`src/rtl/multicycle_control_pkg.sv`:
```
// Shared definitions for the multicycle control slice.
//   state_t : 4-bit FSM state encoding
//   OP_*    : opcode constants (IR[31:26])
//   ALUOP_* / SRCB_* / PCSRC_* : datapath select codes
//   ctrl_t  : bundle of every control strobe driven per cycle
package multicycle_control_pkg;

    typedef enum logic [3:0] {
        FETCH     = 4'd0,
        DECODE    = 4'd1,
        R_EXEC    = 4'd2,
        R_WB      = 4'd3,
        MEM_ADDR  = 4'd4,
        MEM_READ  = 4'd5,
        MEM_WB    = 4'd6,
        MEM_WRITE = 4'd7,
        BRANCH    = 4'd8,
        JUMP      = 4'd9,
        TRAP      = 4'd10,
        ADDI_EXEC = 4'd11,
        ADDI_WB   = 4'd12
    } state_t;

    localparam logic [5:0] OP_RTYPE = 6'h00;
    localparam logic [5:0] OP_LW    = 6'h23;
    localparam logic [5:0] OP_SW    = 6'h2B;
    localparam logic [5:0] OP_BEQ   = 6'h04;
    localparam logic [5:0] OP_J     = 6'h02;
    localparam logic [5:0] OP_ADDI  = 6'h08;

    localparam logic [1:0] ALUOP_ADD   = 2'b00;
    localparam logic [1:0] ALUOP_SUB   = 2'b01;
    localparam logic [1:0] ALUOP_FUNCT = 2'b10;

    localparam logic [1:0] SRCB_B       = 2'b00;
    localparam logic [1:0] SRCB_ONE     = 2'b01;
    localparam logic [1:0] SRCB_IMM     = 2'b10;
    localparam logic [1:0] SRCB_IMM_SL2 = 2'b11;

    localparam logic [1:0] PCSRC_ALU    = 2'b00;
    localparam logic [1:0] PCSRC_ALUOUT = 2'b01;
    localparam logic [1:0] PCSRC_JUMP   = 2'b10;

    typedef struct packed {
        logic       pc_write_cond;
        logic       pc_write;
        logic       i_or_d;
        logic       mem_read;
        logic       mem_write;
        logic       mem_to_reg;
        logic       ir_write;
        logic [1:0] pc_source;
        logic [1:0] alu_op;
        logic [1:0] alu_src_b;
        logic       alu_src_a;
        logic       reg_write;
        logic       reg_dst;
        logic       instr_done;
    } ctrl_t;

endpackage

```
`src/rtl/multicycle_control_if.sv`:
```
// Control bus between the multicycle controller and its datapath.
//   master : controller side (receives run/opCode, drives strobes, illegal, instr_done)
//   slave  : datapath side
interface multicycle_control_if;
    logic       run;
    logic [5:0] opCode;
    logic       PCWriteCond;
    logic       PCWrite;
    logic       IorD;
    logic       MemRead;
    logic       MemWrite;
    logic       MemtoReg;
    logic       IRWrite;
    logic [1:0] PCSource;
    logic [1:0] ALUOp;
    logic [1:0] ALUSrcB;
    logic       ALUSrcA;
    logic       RegWrite;
    logic       RegDst;
    logic       illegal;
    logic       instr_done;

    modport master (
        input  run, opCode,
        output PCWriteCond, PCWrite, IorD, MemRead, MemWrite, MemtoReg, IRWrite,
               PCSource, ALUOp, ALUSrcB, ALUSrcA, RegWrite, RegDst, illegal, instr_done
    );

    modport slave (
        output run, opCode,
        input  PCWriteCond, PCWrite, IorD, MemRead, MemWrite, MemtoReg, IRWrite,
               PCSource, ALUOp, ALUSrcB, ALUSrcA, RegWrite, RegDst, illegal, instr_done
    );
endinterface

```
`src/rtl/multicycle_control_wait_counter.sv`:
```
// mc_wait_counter: 3-bit saturating wait counter for memory read latency.
//   clk, reset (async, active-low)
//   clear : synchronous clear to 0 (takes priority)
//   done  : count has reached LIMIT
module mc_wait_counter #(
    parameter logic [2:0] LIMIT = 3'd1
) (
    input  logic clk,
    input  logic reset,
    input  logic clear,
    output logic done
);
    logic [2:0] count;

    always_ff @(posedge clk or negedge reset) begin
        if (!reset)
            count <= '0;
        else if (clear)
            count <= '0;
        else if (count != LIMIT)
            count <= count + 3'd1;
    end

    assign done = (count == LIMIT);
endmodule

```
`src/rtl/multicycle_control.sv`:
```
// multicycle_control: main control FSM of the multicycle datapath (Moore).
//   clk   : system clock
//   reset : asynchronous, active-low
//   bus   : multicycle_control_if.master (run, opCode in; all strobes,
//           illegal and instr_done out)
//   MEM_WAIT (0..7): extra cycles MemRead is held before data is consumed.
// Optional: MC_CTRL_ADDI_EN adds the addi (opcode 0x08) sequence;
// without it 0x08 traps as illegal.
module multicycle_control
    import multicycle_control_pkg::*;
#(
    parameter int unsigned MEM_WAIT = 1
) (
    input  logic                       clk,
    input  logic                       reset,
    multicycle_control_if.master       bus
);
    localparam logic [2:0] WAIT_LIMIT = 3'(MEM_WAIT);

    state_t state, state_next;
    ctrl_t  ctrl;
    logic   wait_done, wait_clear, illegal_q;

    function automatic state_t decode_op(input logic [5:0] op);
        case (op)
            OP_RTYPE:     return R_EXEC;
            OP_LW, OP_SW: return MEM_ADDR;
            OP_BEQ:       return BRANCH;
            OP_J:         return JUMP;
`ifdef MC_CTRL_ADDI_EN
            OP_ADDI:      return ADDI_EXEC;
`else
            OP_ADDI:      return TRAP;
`endif
            default:      return TRAP;
        endcase
    endfunction

    // Idle FETCH also clears, so a fetch restarts cleanly whenever run rises.
    assign wait_clear = (state_next != state) || (state == FETCH && !bus.run);

    mc_wait_counter #(.LIMIT(WAIT_LIMIT)) u_wait (
        .clk   (clk),
        .reset (reset),
        .clear (wait_clear),
        .done  (wait_done)
    );

    always_ff @(posedge clk or negedge reset) begin
        if (!reset) begin
            state     <= FETCH;
            illegal_q <= 1'b0;
        end else begin
            state <= state_next;
            if (state_next == TRAP)
                illegal_q <= 1'b1;
        end
    end

    always_comb begin
        state_next = state;
        case (state)
            FETCH:     if (bus.run && wait_done) state_next = DECODE;
            DECODE:    state_next = decode_op(bus.opCode);
            R_EXEC:    state_next = R_WB;
            MEM_ADDR:  state_next = (bus.opCode == OP_SW) ? MEM_WRITE : MEM_READ;
            MEM_READ:  if (wait_done) state_next = MEM_WB;
            TRAP:      state_next = TRAP;
`ifdef MC_CTRL_ADDI_EN
            ADDI_EXEC: state_next = ADDI_WB;
            ADDI_WB:   state_next = FETCH;
`endif
            R_WB, MEM_WB, MEM_WRITE, BRANCH, JUMP: state_next = FETCH;
            default:   state_next = FETCH;
        endcase
    end

    always_comb begin
        ctrl = '0;
        case (state)
            FETCH: begin
                if (bus.run) begin
                    ctrl.mem_read = 1'b1;
                    ctrl.i_or_d   = 1'b0;
                    if (wait_done) begin
                        ctrl.ir_write  = 1'b1;
                        ctrl.alu_src_a = 1'b0;
                        ctrl.alu_src_b = SRCB_ONE;
                        ctrl.alu_op    = ALUOP_ADD;
                        ctrl.pc_source = PCSRC_ALU;
                        ctrl.pc_write  = 1'b1;
                    end
                end
            end
            DECODE: begin
                ctrl.alu_src_a = 1'b0;
                ctrl.alu_src_b = SRCB_IMM_SL2;
                ctrl.alu_op    = ALUOP_ADD;
            end
            R_EXEC: begin
                ctrl.alu_src_a = 1'b1;
                ctrl.alu_src_b = SRCB_B;
                ctrl.alu_op    = ALUOP_FUNCT;
            end
            R_WB: begin
                ctrl.reg_dst    = 1'b1;
                ctrl.reg_write  = 1'b1;
                ctrl.instr_done = 1'b1;
            end
            MEM_ADDR: begin
                ctrl.alu_src_a = 1'b1;
                ctrl.alu_src_b = SRCB_IMM;
                ctrl.alu_op    = ALUOP_ADD;
            end
            MEM_READ: begin
                ctrl.mem_read = 1'b1;
                ctrl.i_or_d   = 1'b1;
            end
            MEM_WB: begin
                ctrl.mem_to_reg = 1'b1;
                ctrl.reg_write  = 1'b1;
                ctrl.instr_done = 1'b1;
            end
            MEM_WRITE: begin
                ctrl.mem_write  = 1'b1;
                ctrl.i_or_d     = 1'b1;
                ctrl.instr_done = 1'b1;
            end
            BRANCH: begin
                ctrl.alu_src_a     = 1'b1;
                ctrl.alu_src_b     = SRCB_B;
                ctrl.alu_op        = ALUOP_SUB;
                ctrl.pc_source     = PCSRC_ALUOUT;
                ctrl.pc_write_cond = 1'b1;
                ctrl.instr_done    = 1'b1;
            end
            JUMP: begin
                ctrl.pc_source  = PCSRC_JUMP;
                ctrl.pc_write   = 1'b1;
                ctrl.instr_done = 1'b1;
            end
`ifdef MC_CTRL_ADDI_EN
            ADDI_EXEC: begin
                ctrl.alu_src_a = 1'b1;
                ctrl.alu_src_b = SRCB_IMM;
                ctrl.alu_op    = ALUOP_ADD;
            end
            ADDI_WB: begin
                ctrl.reg_write  = 1'b1;
                ctrl.instr_done = 1'b1;
            end
`endif
            default: ctrl = '0;
        endcase
        // FETCH decodes run directly, so strobes are forced low while reset
        // is held to keep the datapath quiet during the reset window.
        if (!reset)
            ctrl = '0;
    end

    assign bus.PCWriteCond = ctrl.pc_write_cond;
    assign bus.PCWrite     = ctrl.pc_write;
    assign bus.IorD        = ctrl.i_or_d;
    assign bus.MemRead     = ctrl.mem_read;
    assign bus.MemWrite    = ctrl.mem_write;
    assign bus.MemtoReg    = ctrl.mem_to_reg;
    assign bus.IRWrite     = ctrl.ir_write;
    assign bus.PCSource    = ctrl.pc_source;
    assign bus.ALUOp       = ctrl.alu_op;
    assign bus.ALUSrcB     = ctrl.alu_src_b;
    assign bus.ALUSrcA     = ctrl.alu_src_a;
    assign bus.RegWrite    = ctrl.reg_write;
    assign bus.RegDst      = ctrl.reg_dst;
    assign bus.instr_done  = ctrl.instr_done;
    assign bus.illegal     = illegal_q;
endmodule

```
`src/flat_wrapper.sv`:
```
// flat-port wrapper written by rule: the top's interface ports become plain ports
module multicycle_control_flat import multicycle_control_pkg::*;
#(
    parameter int unsigned MEM_WAIT = 1
)
  (clk, reset, bus_run, bus_opCode, bus_PCWriteCond, bus_PCWrite, bus_IorD, bus_MemRead, bus_MemWrite, bus_MemtoReg, bus_IRWrite, bus_PCSource, bus_ALUOp, bus_ALUSrcB, bus_ALUSrcA, bus_RegWrite, bus_RegDst, bus_illegal, bus_instr_done);
  multicycle_control_if bus_i ();
  input  logic clk;
  input  logic reset;
  input wire logic [$bits(bus_i.run)-1:0] bus_run;
  input wire logic [$bits(bus_i.opCode)-1:0] bus_opCode;
  output wire logic [$bits(bus_i.PCWriteCond)-1:0] bus_PCWriteCond;
  output wire logic [$bits(bus_i.PCWrite)-1:0] bus_PCWrite;
  output wire logic [$bits(bus_i.IorD)-1:0] bus_IorD;
  output wire logic [$bits(bus_i.MemRead)-1:0] bus_MemRead;
  output wire logic [$bits(bus_i.MemWrite)-1:0] bus_MemWrite;
  output wire logic [$bits(bus_i.MemtoReg)-1:0] bus_MemtoReg;
  output wire logic [$bits(bus_i.IRWrite)-1:0] bus_IRWrite;
  output wire logic [$bits(bus_i.PCSource)-1:0] bus_PCSource;
  output wire logic [$bits(bus_i.ALUOp)-1:0] bus_ALUOp;
  output wire logic [$bits(bus_i.ALUSrcB)-1:0] bus_ALUSrcB;
  output wire logic [$bits(bus_i.ALUSrcA)-1:0] bus_ALUSrcA;
  output wire logic [$bits(bus_i.RegWrite)-1:0] bus_RegWrite;
  output wire logic [$bits(bus_i.RegDst)-1:0] bus_RegDst;
  output wire logic [$bits(bus_i.illegal)-1:0] bus_illegal;
  output wire logic [$bits(bus_i.instr_done)-1:0] bus_instr_done;
  assign bus_i.run = bus_run;
  assign bus_i.opCode = bus_opCode;
  assign bus_PCWriteCond = bus_i.PCWriteCond;
  assign bus_PCWrite = bus_i.PCWrite;
  assign bus_IorD = bus_i.IorD;
  assign bus_MemRead = bus_i.MemRead;
  assign bus_MemWrite = bus_i.MemWrite;
  assign bus_MemtoReg = bus_i.MemtoReg;
  assign bus_IRWrite = bus_i.IRWrite;
  assign bus_PCSource = bus_i.PCSource;
  assign bus_ALUOp = bus_i.ALUOp;
  assign bus_ALUSrcB = bus_i.ALUSrcB;
  assign bus_ALUSrcA = bus_i.ALUSrcA;
  assign bus_RegWrite = bus_i.RegWrite;
  assign bus_RegDst = bus_i.RegDst;
  assign bus_illegal = bus_i.illegal;
  assign bus_instr_done = bus_i.instr_done;
  multicycle_control #(.MEM_WAIT(MEM_WAIT)) u_core (.clk(clk), .reset(reset), .bus(bus_i));
endmodule
```
`config.mk`:
```
export PLATFORM = ihp-sg13g2
export DESIGN_NAME = multicycle_control_flat
export DESIGN_NICKNAME = d
export VERILOG_FILES = /design/src/rtl/multicycle_control_pkg.sv /design/src/rtl/multicycle_control_if.sv /design/src/rtl/multicycle_control_wait_counter.sv /design/src/rtl/multicycle_control.sv /design/src/flat_wrapper.sv
export SDC_FILE = /design/constraint.sdc
export NUM_CORES = 1
export LEC_CHECK = 0
export ABC_CLOCK_PERIOD_IN_PS = 1770
export BUFFER_PORTS_ARGS = -buffer_cell sg13g2_buf_4
export CAP_MARGIN = 0
export CORE_AREA = 30 30 93 96
export DETAILED_ROUTE_END_ITERATION = 8
export DIE_AREA = 0 0 123 126
export GPL_ROUTABILITY_DRIVEN = 0
export PLACE_DENSITY = 0.57
export SETUP_SLACK_MARGIN = 0.3
export SYNTH_ARGS = -nofsm -noshare
export SYNTH_HDL_FRONTEND = slang
export SYNTH_HIERARCHICAL = 1
export SYNTH_SLANG_ARGS = --single-unit
export TNS_END_PERCENT = 5
```
`constraint.sdc`:
```
create_clock -name clk -period 1.77 [get_ports clk]
set_input_delay 0.354 -clock clk [delete_from_list [all_inputs] [get_ports clk]]
set_output_delay 0.354 -clock clk [all_outputs]
set_load 0.03 [all_outputs]
```
## Yosys cells after proc, flatten, opt, wreduce, memory -nomap -nowiden

Index checks and enable logic that the tools add are counted.

| word-level totals | value |
|---|---|
| bits in registers | 8 |
| latch bits | 0 |
| bits in read-only memories | 0 |
| input port bits | 9 |
| output and inout port bits | 18 |
| bits in writable memories | 0 |
| word-level logic and storage cells | 57 |
| memories | 0 |

| cells by class | value |
|---|---|
| equality and inequality tests | 18 |
| reductions and logical operators | 11 |
| bitwise gates (word level) | 0 |
| multiply operators | 0 |
| divide/modulo/power cells | 0 |
| mux-type cells | 24 |
| shifts and indexed selects | 0 |
| order comparisons | 0 |
| add/sub/neg operators | 1 |

Operator list:

| operator | number |
|---|---|
| 5-bit case mux with 5 select lines | 1 |
| 4-bit case mux with 6 select lines | 1 |
| 17-bit two-way mux | 1 |
| 4-bit by 3-bit equality test with 1-bit output, second input constant | 4 |
| 4-bit equality test, second input constant | 4 |
| 8-bit two-way mux | 2 |
| 4-bit case mux with 4 select lines | 1 |
| 6-bit equality test, second input constant | 2 |
| 3-bit two-way mux | 3 |
| 4-bit by 2-bit equality test with 1-bit output, second input constant | 2 |
| 1-bit two-way mux | 8 |
| 4-bit two-way mux | 2 |
| 6-bit by 2-bit equality test with 1-bit output, second input constant | 1 |
| 6-bit by 3-bit equality test with 1-bit output, second input constant | 1 |
| 6-bit logical NOT | 1 |
| 1-bit case mux with 2 select lines | 3 |
| 2-bit case mux with 3 select lines | 1 |
| 2-bit OR reduction | 3 |
| 5-bit OR reduction | 1 |
| 4-bit by 1-bit equality test with 1-bit output, second input constant | 1 |
| 4-bit logical NOT | 1 |
| 4-bit != test | 1 |
| 3-bit by 1-bit adder with 3-bit output, second input constant | 1 |
| 3-bit by 1-bit equality test with 1-bit output, second input constant | 1 |
| other kinds (6) | 7 |

## Depth between registers and ports, before layout

Gate-level depths: netlist of run 1.

| depth | value |
|---|---|
| word-level depth | 7 |
| gate-level depth with buffers | 9 |
| mapped depth without buffers | 9 |

## Cells and area by module

The synthesis of run 1 kept the hierarchy.

By module, submodules not included:

| module | cells an instance | area an instance (um2) | instances | seq. area each (um2) |
|---|---|---|---|---|
| multicycle_control | 86 | 1,028.8 | 1 | 244.9 |
| mc_wait_counter | 14 | 255.8 | 1 | 147.0 |

## Worst setup path before layout of run 1

OpenSTA, ideal clock, no wires.

| path | value |
|---|---|
| path kind | register to output |
| from | reg u_core.u_wait.count[0] |
| to | out bus_PCWrite |
| cell stages (with the launch flop) | 6 |
| buffers on the path | 0 |
| required time | 1,416 ps |
| data arrival time | 1,191 ps |
| setup slack | 225 ps |
| path through | dfrbpq_1 > inv_1 > nor3_1 > nand3_1 > nor3_1 > or2_1 |

| between the ends | value |
|---|---|
| longest elaborated chain between the ends | 5 |

RTL lines:

| what | RTL line | text |
|---|---|---|
| from (decl) | multicycle_control_wait_counter.sv:13 | `logic [2:0] count;` |
| from (signal assigned) | multicycle_control_wait_counter.sv:21 | `count <= count + 3'd1;` |
| 3-bit by 1-bit equality test with 1-bit output | multicycle_control_wait_counter.sv:24 | `assign done = (count == LIMIT);` |
| via u_core.wait_done | multicycle_control.sv:22 | `logic wait_done, wait_clear, illegal_q;` |
| 1-bit two-way mux | multicycle_control.sv:85 | `if (wait_done) begin` |
| 3-bit two-way mux | multicycle_control.sv:82 | `if (bus.run) begin` |
| 1-bit case mux with 2 select lines | multicycle_control.sv:80 | `case (state)` |
| 17-bit two-way mux | multicycle_control.sv:157 | `if (!reset)` |
| to (decl) | flat_wrapper.sv:13 | `output wire logic [$bits(bus_i.PCWrite)-1:0] bus_PCWrite;` |

The timed path passes the listed nets, and every way through them passes these cells.

## Worst setup path in the final report of run 1

| path | value |
|---|---|
| from | reg u_core.state[1] |
| to | out bus_ALUSrcA |

| between the ends | value |
|---|---|
| longest elaborated chain between the ends | 3 |
| elaborated cells between the ends (all ways) | 7 |
| classes of those cells | eq/ne: 4; mux: 2; reduce/logical: 1 |

RTL lines:

| what | RTL line | text |
|---|---|---|
| from (decl) | multicycle_control.sv:20 | `state_t state, state_next;` |
| from (signal assigned) | multicycle_control.sv:54 | `state <= state_next;` |
| 4-bit equality test, or another cell as far along | multicycle_control.sv:80 |  |
| 5-bit case mux with 5 select lines * | multicycle_control.sv:80 |  |
| 17-bit two-way mux * | multicycle_control.sv:157 |  |
| to (decl) | flat_wrapper.sv:22 | `output wire logic [$bits(bus_i.ALUSrcA)-1:0] bus_ALUSrcA;` |

Every way passes the cells marked *; elsewhere a longest branch is shown, timed or not.

==> metrics.txt, run 1 <==
xor and xnor fraction of the mapped netlist area=2.26%; Startpoint Class=flip-flop; Final Hold Fails=0; max-fanout violation count=0; Syn Nets=109; largest net degree at the start of global routing=9; most common cell after layout, fill and taps aside=buf_4; CTS Buffer Depth=2; Synth area leader=dfrbpq_1; DP Worst Slack=about 0.39 ns; Core Box Area=0.00401 mm^2; delay of the slowest critical-path stage=0.28 ns; Seq/Total Area, Yosys=30.5%; final setup vio count=0; fillers=259; PwrDens=between 500 and 600 mW/mm^2; area of the multi-input gates=roughly 800 um^2; clk sink count=8; TritonCTS clock tree=done; Well Taps=0; Setup Buffers After CTS=0; I/O Buffers=26; Max Clock Skew=0.00464 ns; status=completed; vias per cell=5.81; Root Buffer=buf_2; Final min period=1.41 ns; # IOs=27; initial antenna violation count=0; Simple-Gate Fraction of Synth Area=42.1%; Remaining Overflow, GRT=0; final total power=0.000875 W; Compound-Gate Fraction of Synth Area=roughly 14%; DRC Markers=0; Critical Path AT=1.06 ns; # nets final=140; min-delay src=u_core/bus.illegal$_DFFE_PN0P_; Pre-antenna DRT Iters=4; GR Util All Layers=2.78%; CP Cell Sequence=buf_1 > xor2_1 > a21oi_1 > nor3_1 > buf_4; Hold Crit Class=flip-flop to flip-flop; final wirelength=3130 um; Syn Inst Count=100; via count=749; first-pass GRT wire length=4870 um; post-synth top area share=30.5%; WP data required=1.42 ns; Synthesis Warnings=5; cts bufs inserted=3; CP Capture Type=primary output; Worst-path clk slew=0.04 ns; synthesis-stage register bit count=8; VDD IR max=0.00722 V; Die Height=126 um; setup TNS=0 ns; share of layout cells above drive strength 1=34.9%; mux contribution to synthesized area=1.41%; Critical-path top delay cell=dfrbpq_1; post-route cell area=0.00169 mm^2; fin cells=129; WS Path Type=flip-flop to primary output; Slew HR=91.8%; n_diodes=0; 1st-iter DRT viols=64; Final ANT Viol Nets=0; Cells after DPL=126; Initial Utilization=32.0%; library cells used by synthesis=29; number of global-route vias before repair=between 700 and 800; largest family of logic cells by synthesized area=simple AND/OR/NAND/NOR gates; Detailed Place HPWL=2760 um; final worst path period share=79.7%; Synth-to-Final Area Change=31.9%; CTS H-tree depth=1; total die area=approximately 0.015 mm^2; Slew Viols, Final=0; RSZ-0062 raised after global routing=true; leakage power=155 nW; Crit. Startpoint=u_core/state[1]$_DFF_PN0_; worst setup margin=about 0.36 ns; synth top area cells=dfrbpq_1 31%, nor3_1 9.9%, a21oi_1 6.4%; die width=between 100 and 150 um; WL/cell=~24 um; reg-to-reg startpoint=u_core/state[0]$_DFF_PN0_; synthesized area=~0.0013 mm^2; max cap viols=0; commonest cells after routing, fill and taps aside=26 x buf_4, 11 x nor3_1, 9 x a21oi_1; Least-Margin Pin Slew=roughly 0.21 ns; storage element area=around 390 um^2; Post-Syn Area per Cell=12.8 um^2; placed instance area=0.00164 mm^2; Clock Latency Late Sink=0.15 ns; Max Freq=709 MHz; crit-path max FO=8; Rows=17
==> sequential cells by signal, indices dropped and copies added, names as in the netlist <==
register and count:
u_core/state 4, u_core/u_wait/count 3, u_core/bus.illegal 1
==> area by class of cell <==
class	instances	share of cell area, %
inverter	9	3.00
multi-input combinational	77	47.1
sequential	8	23.2
timing repair buffer	32	25.1
clock buffer	3	1.61
==> Yosys cell counts, drive strengths merged <==
| cell | n |
|---|---|
| and4 | 1 |
| dfrbpq | 8 |
| mux2 | 1 |
| nand3 | 5 |
| nor3 | 15 |
| or2 | 2 |
| and2 | 3 |
| o21ai | 8 |
| a21o | 1 |
| nand3b | 1 |
| nor4 | 3 |
| xor2 | 1 |
| a221oi | 1 |
| nor2 | 6 |
| xnor2 | 1 |
| nor2b | 5 |
| inv | 9 |
| buf | 6 |
| nand2 | 6 |
| a21oi | 9 |
| nand4 | 1 |
| nand2b | 7 |
==> kinds of logic after synthesis <==
| family | count (synthesis) |
|---|---|
| XOR/XNOR | 2 |
| multiplexers | 1 |
| AND/OR/NAND/NOR | 55 |
| buffers and inverters | 15 |
| AO/OA/AOI/OAI | 19 |
| flip-flops | 8 |
==> stage by stage <==
| step | util [%] | hold slack [ns] |
|---|---|---|
| floorplan | - | 0.309 |
| global placement | 40.9 | 0.278 |
| detailed placement | 40.9 | 0.285 |
| CTS | 41.7 | 0.298 |
| global route | 42.3 | 0.305 |
| finish | 42.3 | 0.295 |
==> critical path, delay by kind of cell (launching register included) <==
kind | cells | cell delay, ns
buf+inv | 2 | 0.33
flops | 1 | 0.28
xor+xnor | 1 | 0.13
compound gates | 1 | 0.08
simple gates | 1 | 0.10
==> power by group <==
part / switching, W / internal, W
sequential: 0.0000454 / 0.000311
clock: 0.0000338 / 0.0000334
combinational: 0.000257 / 0.000194
==> what timing repair did <==
| action | in CTS | in global routing |
|---|---|---|
| hold buffers | 0 | 0 |
| gates cloned | 0 | 0 |
| endpoints found under the setup margin | 9 | 11 |
| resized for setup | 1 | 7 |
==> metal layers <==
metal	wire length, um	part of all wire [%]	up-vias	GRT usage (%)
Metal5	0	0	-	0
Metal4	14	0.45	0	0
Metal3	1250	40	10	4.05
Metal2	1870	60	331	7.50
Metal1	-	-	408	-
==> final timing paths <==
kind / to / slack [ns] / cells after the start
max in group asynchronous: u_core/state[0]$_DFF_PN0_ / 1.11 / 2
setup / recovery: bus_ALUSrcA / 0.36 / 5
hold reg to reg: u_core/bus.illegal$_DFFE_PN0P_ / 0.30 / 1
hold / removal: u_core/bus.illegal$_DFFE_PN0P_ / 0.30 / 1
setup reg to reg: u_core/u_wait/count[2]$_DFFE_PN0P_ / 0.44 / 8
min in group asynchronous: u_core/state[2]$_DFF_PN0_ / 0.63 / 2
Power figures use the tool's default switching activity.
==> inputs of run 2 (changes only) <==
--- a/config.mk
+++ b/config.mk
@@ -5,7 +5,7 @@
 export SDC_FILE = /design/constraint.sdc
 export NUM_CORES = 1
 export LEC_CHECK = 0
-export ABC_CLOCK_PERIOD_IN_PS = 1770
+export ABC_CLOCK_PERIOD_IN_PS = 1300
 export BUFFER_PORTS_ARGS = -buffer_cell sg13g2_buf_4
 export CAP_MARGIN = 0
 export CORE_AREA = 30 30 93 96
==> constraint.sdc (replaced) <==
create_clock -name clk -period 1.3 [get_ports clk]
set_input_delay 0.26 -clock clk [delete_from_list [all_inputs] [get_ports clk]]
set_output_delay 0.26 -clock clk [all_outputs]
set_load 0.03 [all_outputs]
==> metrics.txt, run 2 (synthesis results as in run 1) <==
status=completed (unchanged); Worst-path clk slew=0.05 ns (was 0.04 ns); leakage power=141 nW (was 155 nW); Final min period=approximately 1.2 ns; final setup vio count=0 (unchanged); Remaining Overflow, GRT=0 (unchanged); Rows=17 (unchanged); Synth-to-Final Area Change=50.6% (was 31.9%); via count=777 (was 749); DRC Markers=0 (unchanged); WP data required=1.34 ns (was 1.42 ns); I/O Buffers=26 (unchanged); Clock Latency Late Sink=0.15 ns (about the same); CTS Buffer Depth=2 (unchanged); wl on Metal2=2020 um (was 1870 um); CP Cell Sequence=inv_2 > nor3_2 > buf_2 > a21oi_1 > and2_1 > o21ai_1 > nand3_1 > nand3_1 > nor2_1 > mux2_1 (was buf_1 > xor2_1 > a21oi_1 > nor3_1 > buf_4); first-pass GRT wire length=5050 um (was 4870 um); PwrDens=702 mW/mm^2 (was 516 mW/mm^2); Die Height=126 um (unchanged); WL/cell=23.5 um (was 24.2 um); final worst path period share=94.3%; Metal3 wire len=1300 um (was 1250 um); 1st-iter DRT viols=25 (was 64); # nets final=151 (was 140); min-delay src=u_core/bus.illegal$_DFFE_PN0P_ (unchanged); RSZ-0062 raised after global routing=true (unchanged); n_diodes=0 (unchanged); TritonCTS clock tree=done (unchanged); Crit. Startpoint=u_core/u_wait/count[0]$_DFFE_PN0P_ (was u_core/state[1]$_DFF_PN0_); GRT busiest layer=Metal2 (unchanged); Well Taps=0 (unchanged); Hold Crit Class=flip-flop to flip-flop (unchanged); GR Util Metal4=0% (unchanged); Least-Margin Pin Slew=0.216 ns (was 0.206 ns); VDD IR max=0.00429 V (was 0.00722 V); Slew HR=91.4% (was 91.8%); Reg2Reg Depth=10 (was 8); number of global-route vias before repair=821 (was 753); number of flip-flops in the largest register=4 (unchanged); total die area=0.0155 mm^2 (unchanged); Pre-antenna DRT Iters=4 (unchanged); Post-CTS Hold Fix Bufs=0 (unchanged); delay-heaviest family, CP=simple AND/OR/NAND/NOR gates (was buffers and inverters); largest net degree at the start of global routing=9 (unchanged); Root Buffer=buf_2 (unchanged); setup TNS=0 ns (unchanged); commonest cells after routing, fill and taps aside=22 x buf_4, 11 x buf_1, 8 x a21oi_1, 8 x o21ai_1, 8 x nor3_2 (was 26 x buf_4, 11 x nor3_1, 9 x a21oi_1); Critical-path top delay cell=dfrbpq_2 (was dfrbpq_1); Core Box Area=0.00401 mm^2 (unchanged); share of layout cells above drive strength 1=45.4% (was 34.9%); vias per cell=5.51 (was 5.81); initial antenna violation count=0 (unchanged); CTS H-tree depth=1 (unchanged); Detailed Place HPWL=2740 um (was 2760 um); Final Hold Fails=0 (unchanged); cts bufs inserted=3 (unchanged); die width=123 um (unchanged); Max Clock Skew=0.000584 ns (was 0.00464 ns); Final ANT Viol Nets=0 (unchanged); crit-path max FO=4 (was 8); reg-to-reg startpoint=u_core/u_wait/count[0]$_DFFE_PN0P_ (was u_core/state[0]$_DFF_PN0_); Critical Path AT=1.27 ns (was 1.06 ns); DP Worst Slack=0.0172 ns (was 0.388 ns); max cap viols=0 (unchanged); delay of the slowest critical-path stage=0.20 ns (was 0.28 ns); Critical Path Stages=10 (was 5); # IOs=27 (unchanged); Hold Path Depth=1 (unchanged); clk sink count=8 (unchanged); CP Capture Type=flip-flop (was primary output); Metal2 Use GR=7.50% (unchanged); Metal4 WL post-DR=0 um (was 14 um); Reg with most FFs=u_core/state (unchanged); Slew Viols, Final=0 (unchanged); Buffers & Inverters on Critical Path=2 (unchanged); GR Util All Layers=2.84% (was 2.78%); worst setup margin=0.0742 ns (was 0.359 ns); max-fanout violation count=0 (unchanged); final wirelength=3320 um (was 3130 um); cell mode on critical path=nand3_1; Hold Slack=0.293 ns (was 0.295 ns); WS Path Type=flip-flop to flip-flop (was flip-flop to primary output); Initial Utilization=32.0% (unchanged); most common cell after layout, fill and taps aside=buf_4 (unchanged); Startpoint Class=flip-flop (unchanged); Max Freq=816 MHz; Metal3 Use GR=4.28% (was 4.05%)
-- run 2: cell count changes in the layout (fill, tap and decap cells not counted), sizes merged --
cell  change
buf      +12
-- run 2: power breakdown --
| part | internal (W) | switching, W | total (W) |
|---|---|---|---|
| logic | 0.000362 | 0.000413 | 0.000775 |
| clock network | 0.0000542 | 0.0000522 | 0.000106 |
| registers | 0.000433 | 0.0000439 | 0.000477 |
-- run 2: area by class of cell --
| type | count | area (um^2) |
|---|---|---|
| clock buffers | 4 | 34.5 |
| fillers | 260 | 2080 |
| inverters | 9 | 52.6 |
| multi-input cells | 77 | 851 |
| flip-flops and latches | 8 | 403 |
| repair buffers | 43 | 593 |
-- run 2: final timing paths --
| check | slack [ns] | end |
|---|---|---|
| min in group asynchronous | 0.31 | u_core/u_wait/count[2]$_DFFE_PN0P_ |
| max in group asynchronous | 0.77 | u_core/u_wait/count[0]$_DFFE_PN0P_ |
| hold reg to reg | 0.29 | u_core/bus.illegal$_DFFE_PN0P_ |
| hold / removal | 0.29 | u_core/bus.illegal$_DFFE_PN0P_ |
| setup reg to reg | 0.07 | u_core/u_wait/count[2]$_DFFE_PN0P_ |
| setup / recovery | 0.07 | u_core/u_wait/count[2]$_DFFE_PN0P_ |
-- run 2: repair_timing --
item / CTS / global route
setup buffers: 7 / 1
pin swaps: 5 / 6
setup endpoints to repair: 21 / 23
gates resized for setup: 11 / 13
-- run 2: metrics by stage --
stage	cell area (um^2)	util [%]	cells	power, W
6_report	1930	48.2	141	0.00136
5_1_grt	1930	48.2	141	0.00145
4_1_cts	1850	46.2	140	0.00131
3_5_place_dp	1720	42.9	129	0.00113
3_3_place_gp	1720	42.9	129	0.00113
2_1_floorplan	1350	-	100	0.000925
-- run 2: worst reg2reg max path, delay by kind of cell (launching register included) --
kind,cells,stage delay [ns]
compound gates,2,0.18
buf+inv,2,0.15
flops,1,0.20
mux,1,0.11
simple gates,5,0.48
-- run 2: metal layers --
metal,share of wire [%],vias up
Metal2,61,348
Metal5,0,-
Metal1,-,429
Metal4,0,0
Metal3,39,0
==> inputs of run 3 (changes only) <==
--- a/config.mk
+++ b/config.mk
@@ -16,6 +16,5 @@
 export SETUP_SLACK_MARGIN = 0.3
 export SYNTH_ARGS = -nofsm -noshare
 export SYNTH_HDL_FRONTEND = slang
-export SYNTH_HIERARCHICAL = 1
 export SYNTH_SLANG_ARGS = --single-unit
 export TNS_END_PERCENT = 5
==> constraint.sdc (replaced) <==
create_clock -name clk -period 1.3 [get_ports clk]
set_input_delay 0.065 -clock clk [delete_from_list [all_inputs] [get_ports clk]]
set_output_delay 0.065 -clock clk [all_outputs]
set_load 0.03 [all_outputs]
==> metrics.txt, run 3 <==
Final min period=1.07 ns (was 1.23 ns); max cap viols=0 (unchanged); crit-path max FO=3 (was 4); TritonCTS clock tree=done (unchanged); Post-Syn Area per Cell=13.8 um^2 (was 12.8 um^2); flop2flop setup slack=0.26 ns (was 0.07 ns); WS Path Type=flip-flop to primary output (was flip-flop to flip-flop); Critical Path AT=1.00 ns (was 1.27 ns); Syn Inst Count=92 (was 100); Synthesis Warnings=1 (was 5); initial antenna violation count=0 (unchanged); wl on Metal2=1830 um (was 2020 um); Simple-Gate Fraction of Synth Area=39.9% (was 42.1%); placed instance area=0.00163 mm^2 (was 0.00172 mm^2); post-synth top area share=30.8% (was 30.5%); GR Util All Layers=2.93% (was 2.84%); R2R Path End=u_core.u_wait.count[1]$_DFFE_PN0P_ (was u_core/u_wait/count[2]$_DFFE_PN0P_); DRC Markers=0 (unchanged); Post-CTS Hold Fix Bufs=0 (unchanged); Pre-antenna DRT Iters=4 (unchanged); Die Height=126 um (unchanged); CTS H-tree depth=1 (unchanged); Root Buffer=buf_2 (unchanged); clk sink count=8 (unchanged); VDD IR max=0.00197 V (was 0.00429 V); Synth-to-Final Area Change=38.9% (was 50.6%); Startpoint Class=flip-flop (unchanged); Remaining Overflow, GRT=0 (unchanged); WL/cell=24.5 um (was 23.5 um); most frequent cells after synthesis=13 x nor2_1, 8 x dfrbpq_1, 7 x inv_1, 7 x nand2_1, 7 x nor3_1 (was 14 x nor3_1, 9 x a21oi_1, 9 x inv_1); library cells used by synthesis=31 (was 29); most common cell after layout, fill and taps aside=buf_4 (unchanged); first-pass GRT wire length=5100 um (was 5050 um); Max Clock Skew=0.00364 ns (was 0.000584 ns); share of layout cells above drive strength 1=40.6% (was 45.4%); vias per cell=5.65 (was 5.51); Worst-path clk slew=0.05 ns (about the same); final setup vio count=0 (unchanged); Core Box Area=0.00401 mm^2 (unchanged); leakage power=150 nW (was 141 nW); CTS Buffer Depth=2 (unchanged); synthesis-stage register bit count=8 (unchanged); Reg2Reg Depth=6 (was 10); 1st-iter DRT viols=46 (was 25); Initial Utilization=31.8% (was 32.0%); Final Hold Fails=0 (unchanged); number of flip-flops in the largest register=4 (unchanged); Hold Path Depth=3 (was 1); synthesized area=0.00127 mm^2 (was 0.00128 mm^2); largest family of logic cells by synthesized area=simple AND/OR/NAND/NOR gates (unchanged); # IOs=27 (unchanged); synth top area cells=dfrbpq_1 31%, nor2_1 7.4%, buf_16 7.1% (was dfrbpq_1 31%, nor3_1 9.9%, a21oi_1 6.4%); Compound-Gate Fraction of Synth Area=12.2% (was 14.1%); Well Taps=0 (unchanged); post-route cell area=0.00177 mm^2 (was 0.00193 mm^2); Synth area leader=dfrbpq_1 (unchanged); CP Capture Type=primary output (was flip-flop); Least-Margin Pin Slew=0.186 ns (was 0.216 ns); via count=752 (was 777); Reg with most FFs=u_core.state (was u_core/state); max-fanout violation count=0 (unchanged); Slew Viols, Final=0 (unchanged); number of global-route vias before repair=792 (was 821); status=completed (unchanged); final worst path period share=82.0% (was 94.3%); n_diodes=0 (unchanged); Metal4 WL post-DR=12 um (was 0 um); Final ANT Viol Nets=0 (unchanged); cts bufs inserted=3 (unchanged); commonest cells after routing, fill and taps aside=28 x buf_4, 13 x buf_1, 10 x nor2_1 (was 22 x buf_4, 11 x buf_1, 8 x a21oi_1, 8 x o21ai_1, 8 x nor3_2); final wirelength=3260 um (was 3320 um); total die area=0.0155 mm^2 (unchanged); setup TNS=0 ns (unchanged); Clock Latency Late Sink=0.15 ns (about the same); Min-Delay Endpoint=u_core.state[0]$_DFF_PN0_ (was u_core/bus.illegal$_DFFE_PN0P_); Hold Crit Class=primary input to flip-flop (was flip-flop to flip-flop); PwrDens=705 mW/mm^2 (was 702 mW/mm^2); ys flop type=dfrbpq_1 (unchanged); xor and xnor fraction of the mapped netlist area=4.56% (was 2.26%); Syn Nets=101 (was 109); I/O Buffers=26 (unchanged); Slew HR=92.6% (was 91.4%); die width=123 um (unchanged); RSZ-0062 raised after global routing=true (unchanged); top-count cell post-synth=nor2_1 (was nor3_1); Seq/Total Area, Yosys=30.8% (was 30.5%); Rows=17 (unchanged); largest net degree at the start of global routing=9 (unchanged); mux contribution to synthesized area=0% (was 1.41%); # nets final=144 (was 151); reg-to-reg startpoint=u_core.state[3]$_DFF_PN0_ (was u_core/u_wait/count[0]$_DFFE_PN0P_); Metal3 wire len=1420 um (was 1300 um); Layout Utilization=44.1% (was 48.2%); min-delay src=bus_opCode[1] (was u_core/bus.illegal$_DFFE_PN0P_); Max Freq=938 MHz (was 816 MHz); WP data required=1.24 ns (was 1.34 ns); Detailed Place HPWL=2690 um (was 2740 um)
[run 3: kinds of logic (layout without fill, tap and decap cells)]
group / count (synthesis) / count (layout)
compound gates: 14 / 14
xor+xnor: 4 / 4
buf+inv: 13 / 54
flops: 8 / 8
simple gates: 53 / 53
[run 3: per-layer routing]
metal	track usage [%]	up-vias	part of all wire [%]
Metal1	-	405	-
Metal2	7.47	343	56
Metal3	4.59	4	43
Metal4	0	0	0.37
Metal5	0	-	0
[run 3: how the worst max path moves through the flow]
stage / start / slack, ns / endpoint
2_1_floorplan: u_core.state[2]$_DFF_PN0_ / 0.28 / bus_ALUSrcB[0]
3_3_place_gp: u_core.state[2]$_DFF_PN0_ / 0.17 / u_core.u_wait.count[0]$_DFFE_PN0P_
3_5_place_dp: u_core.state[2]$_DFF_PN0_ / 0.19 / u_core.u_wait.count[1]$_DFFE_PN0P_
4_1_cts: u_core.state[3]$_DFF_PN0_ / 0.23 / bus_PCWrite
5_1_grt: u_core.state[0]$_DFF_PN0_ / 0.12 / bus_ALUSrcB[0]
6_report: u_core.state[3]$_DFF_PN0_ / 0.23 / bus_PCWrite
[run 3: where the power goes]
part | total, W | switching, W | internal [W]
sequential | 0.000446 | 0.0000232 | 0.000423
combinational | 0.000708 | 0.000387 | 0.000321
clock | 0.0000936 | 0.0000480 | 0.0000455
[run 3: cell type report]
class | count | area [um^2]
Inverter | 7 | 39.9
Sequential cell | 8 | 396
Timing Repair Buffer | 44 | 543
Clock buffer | 3 | 27.2
Fill cell | 257 | 2240
Multi-Input combinational cell | 71 | 764
[run 3: what timing repair did]
item / in CTS / in global routing
gates cloned: 0 / 0
resized for setup: 16 / 0
pin swaps: 6 / 0
endpoints found under the hold margin: 0 / 0
setup buffers: 6 / 0
setup endpoints to repair: 22 / 19
[run 3: worst max-delay path, cell delays in order, from the launching register on]
cell	delay, ns
dfrbpq_2	0.20
or2_2	0.15
nor4_2	0.11
nand3_1	0.17
o21ai_1	0.08
buf_4	0.14
[run 3: stage by stage]
step | cells | hold slack [ns] | total power [W] | setup slack [ns]
floorplan | 92 | 0.162 | 0.000891 | 0.277
detailed placement | 124 | 0.282 | 0.00108 | 0.194
CTS | 133 | 0.147 | 0.00126 | 0.231
global route | 133 | 0.160 | 0.00133 | 0.125
finish | 133 | 0.149 | 0.00125 | 0.234
global placement | 124 | 0.277 | 0.00108 | 0.175
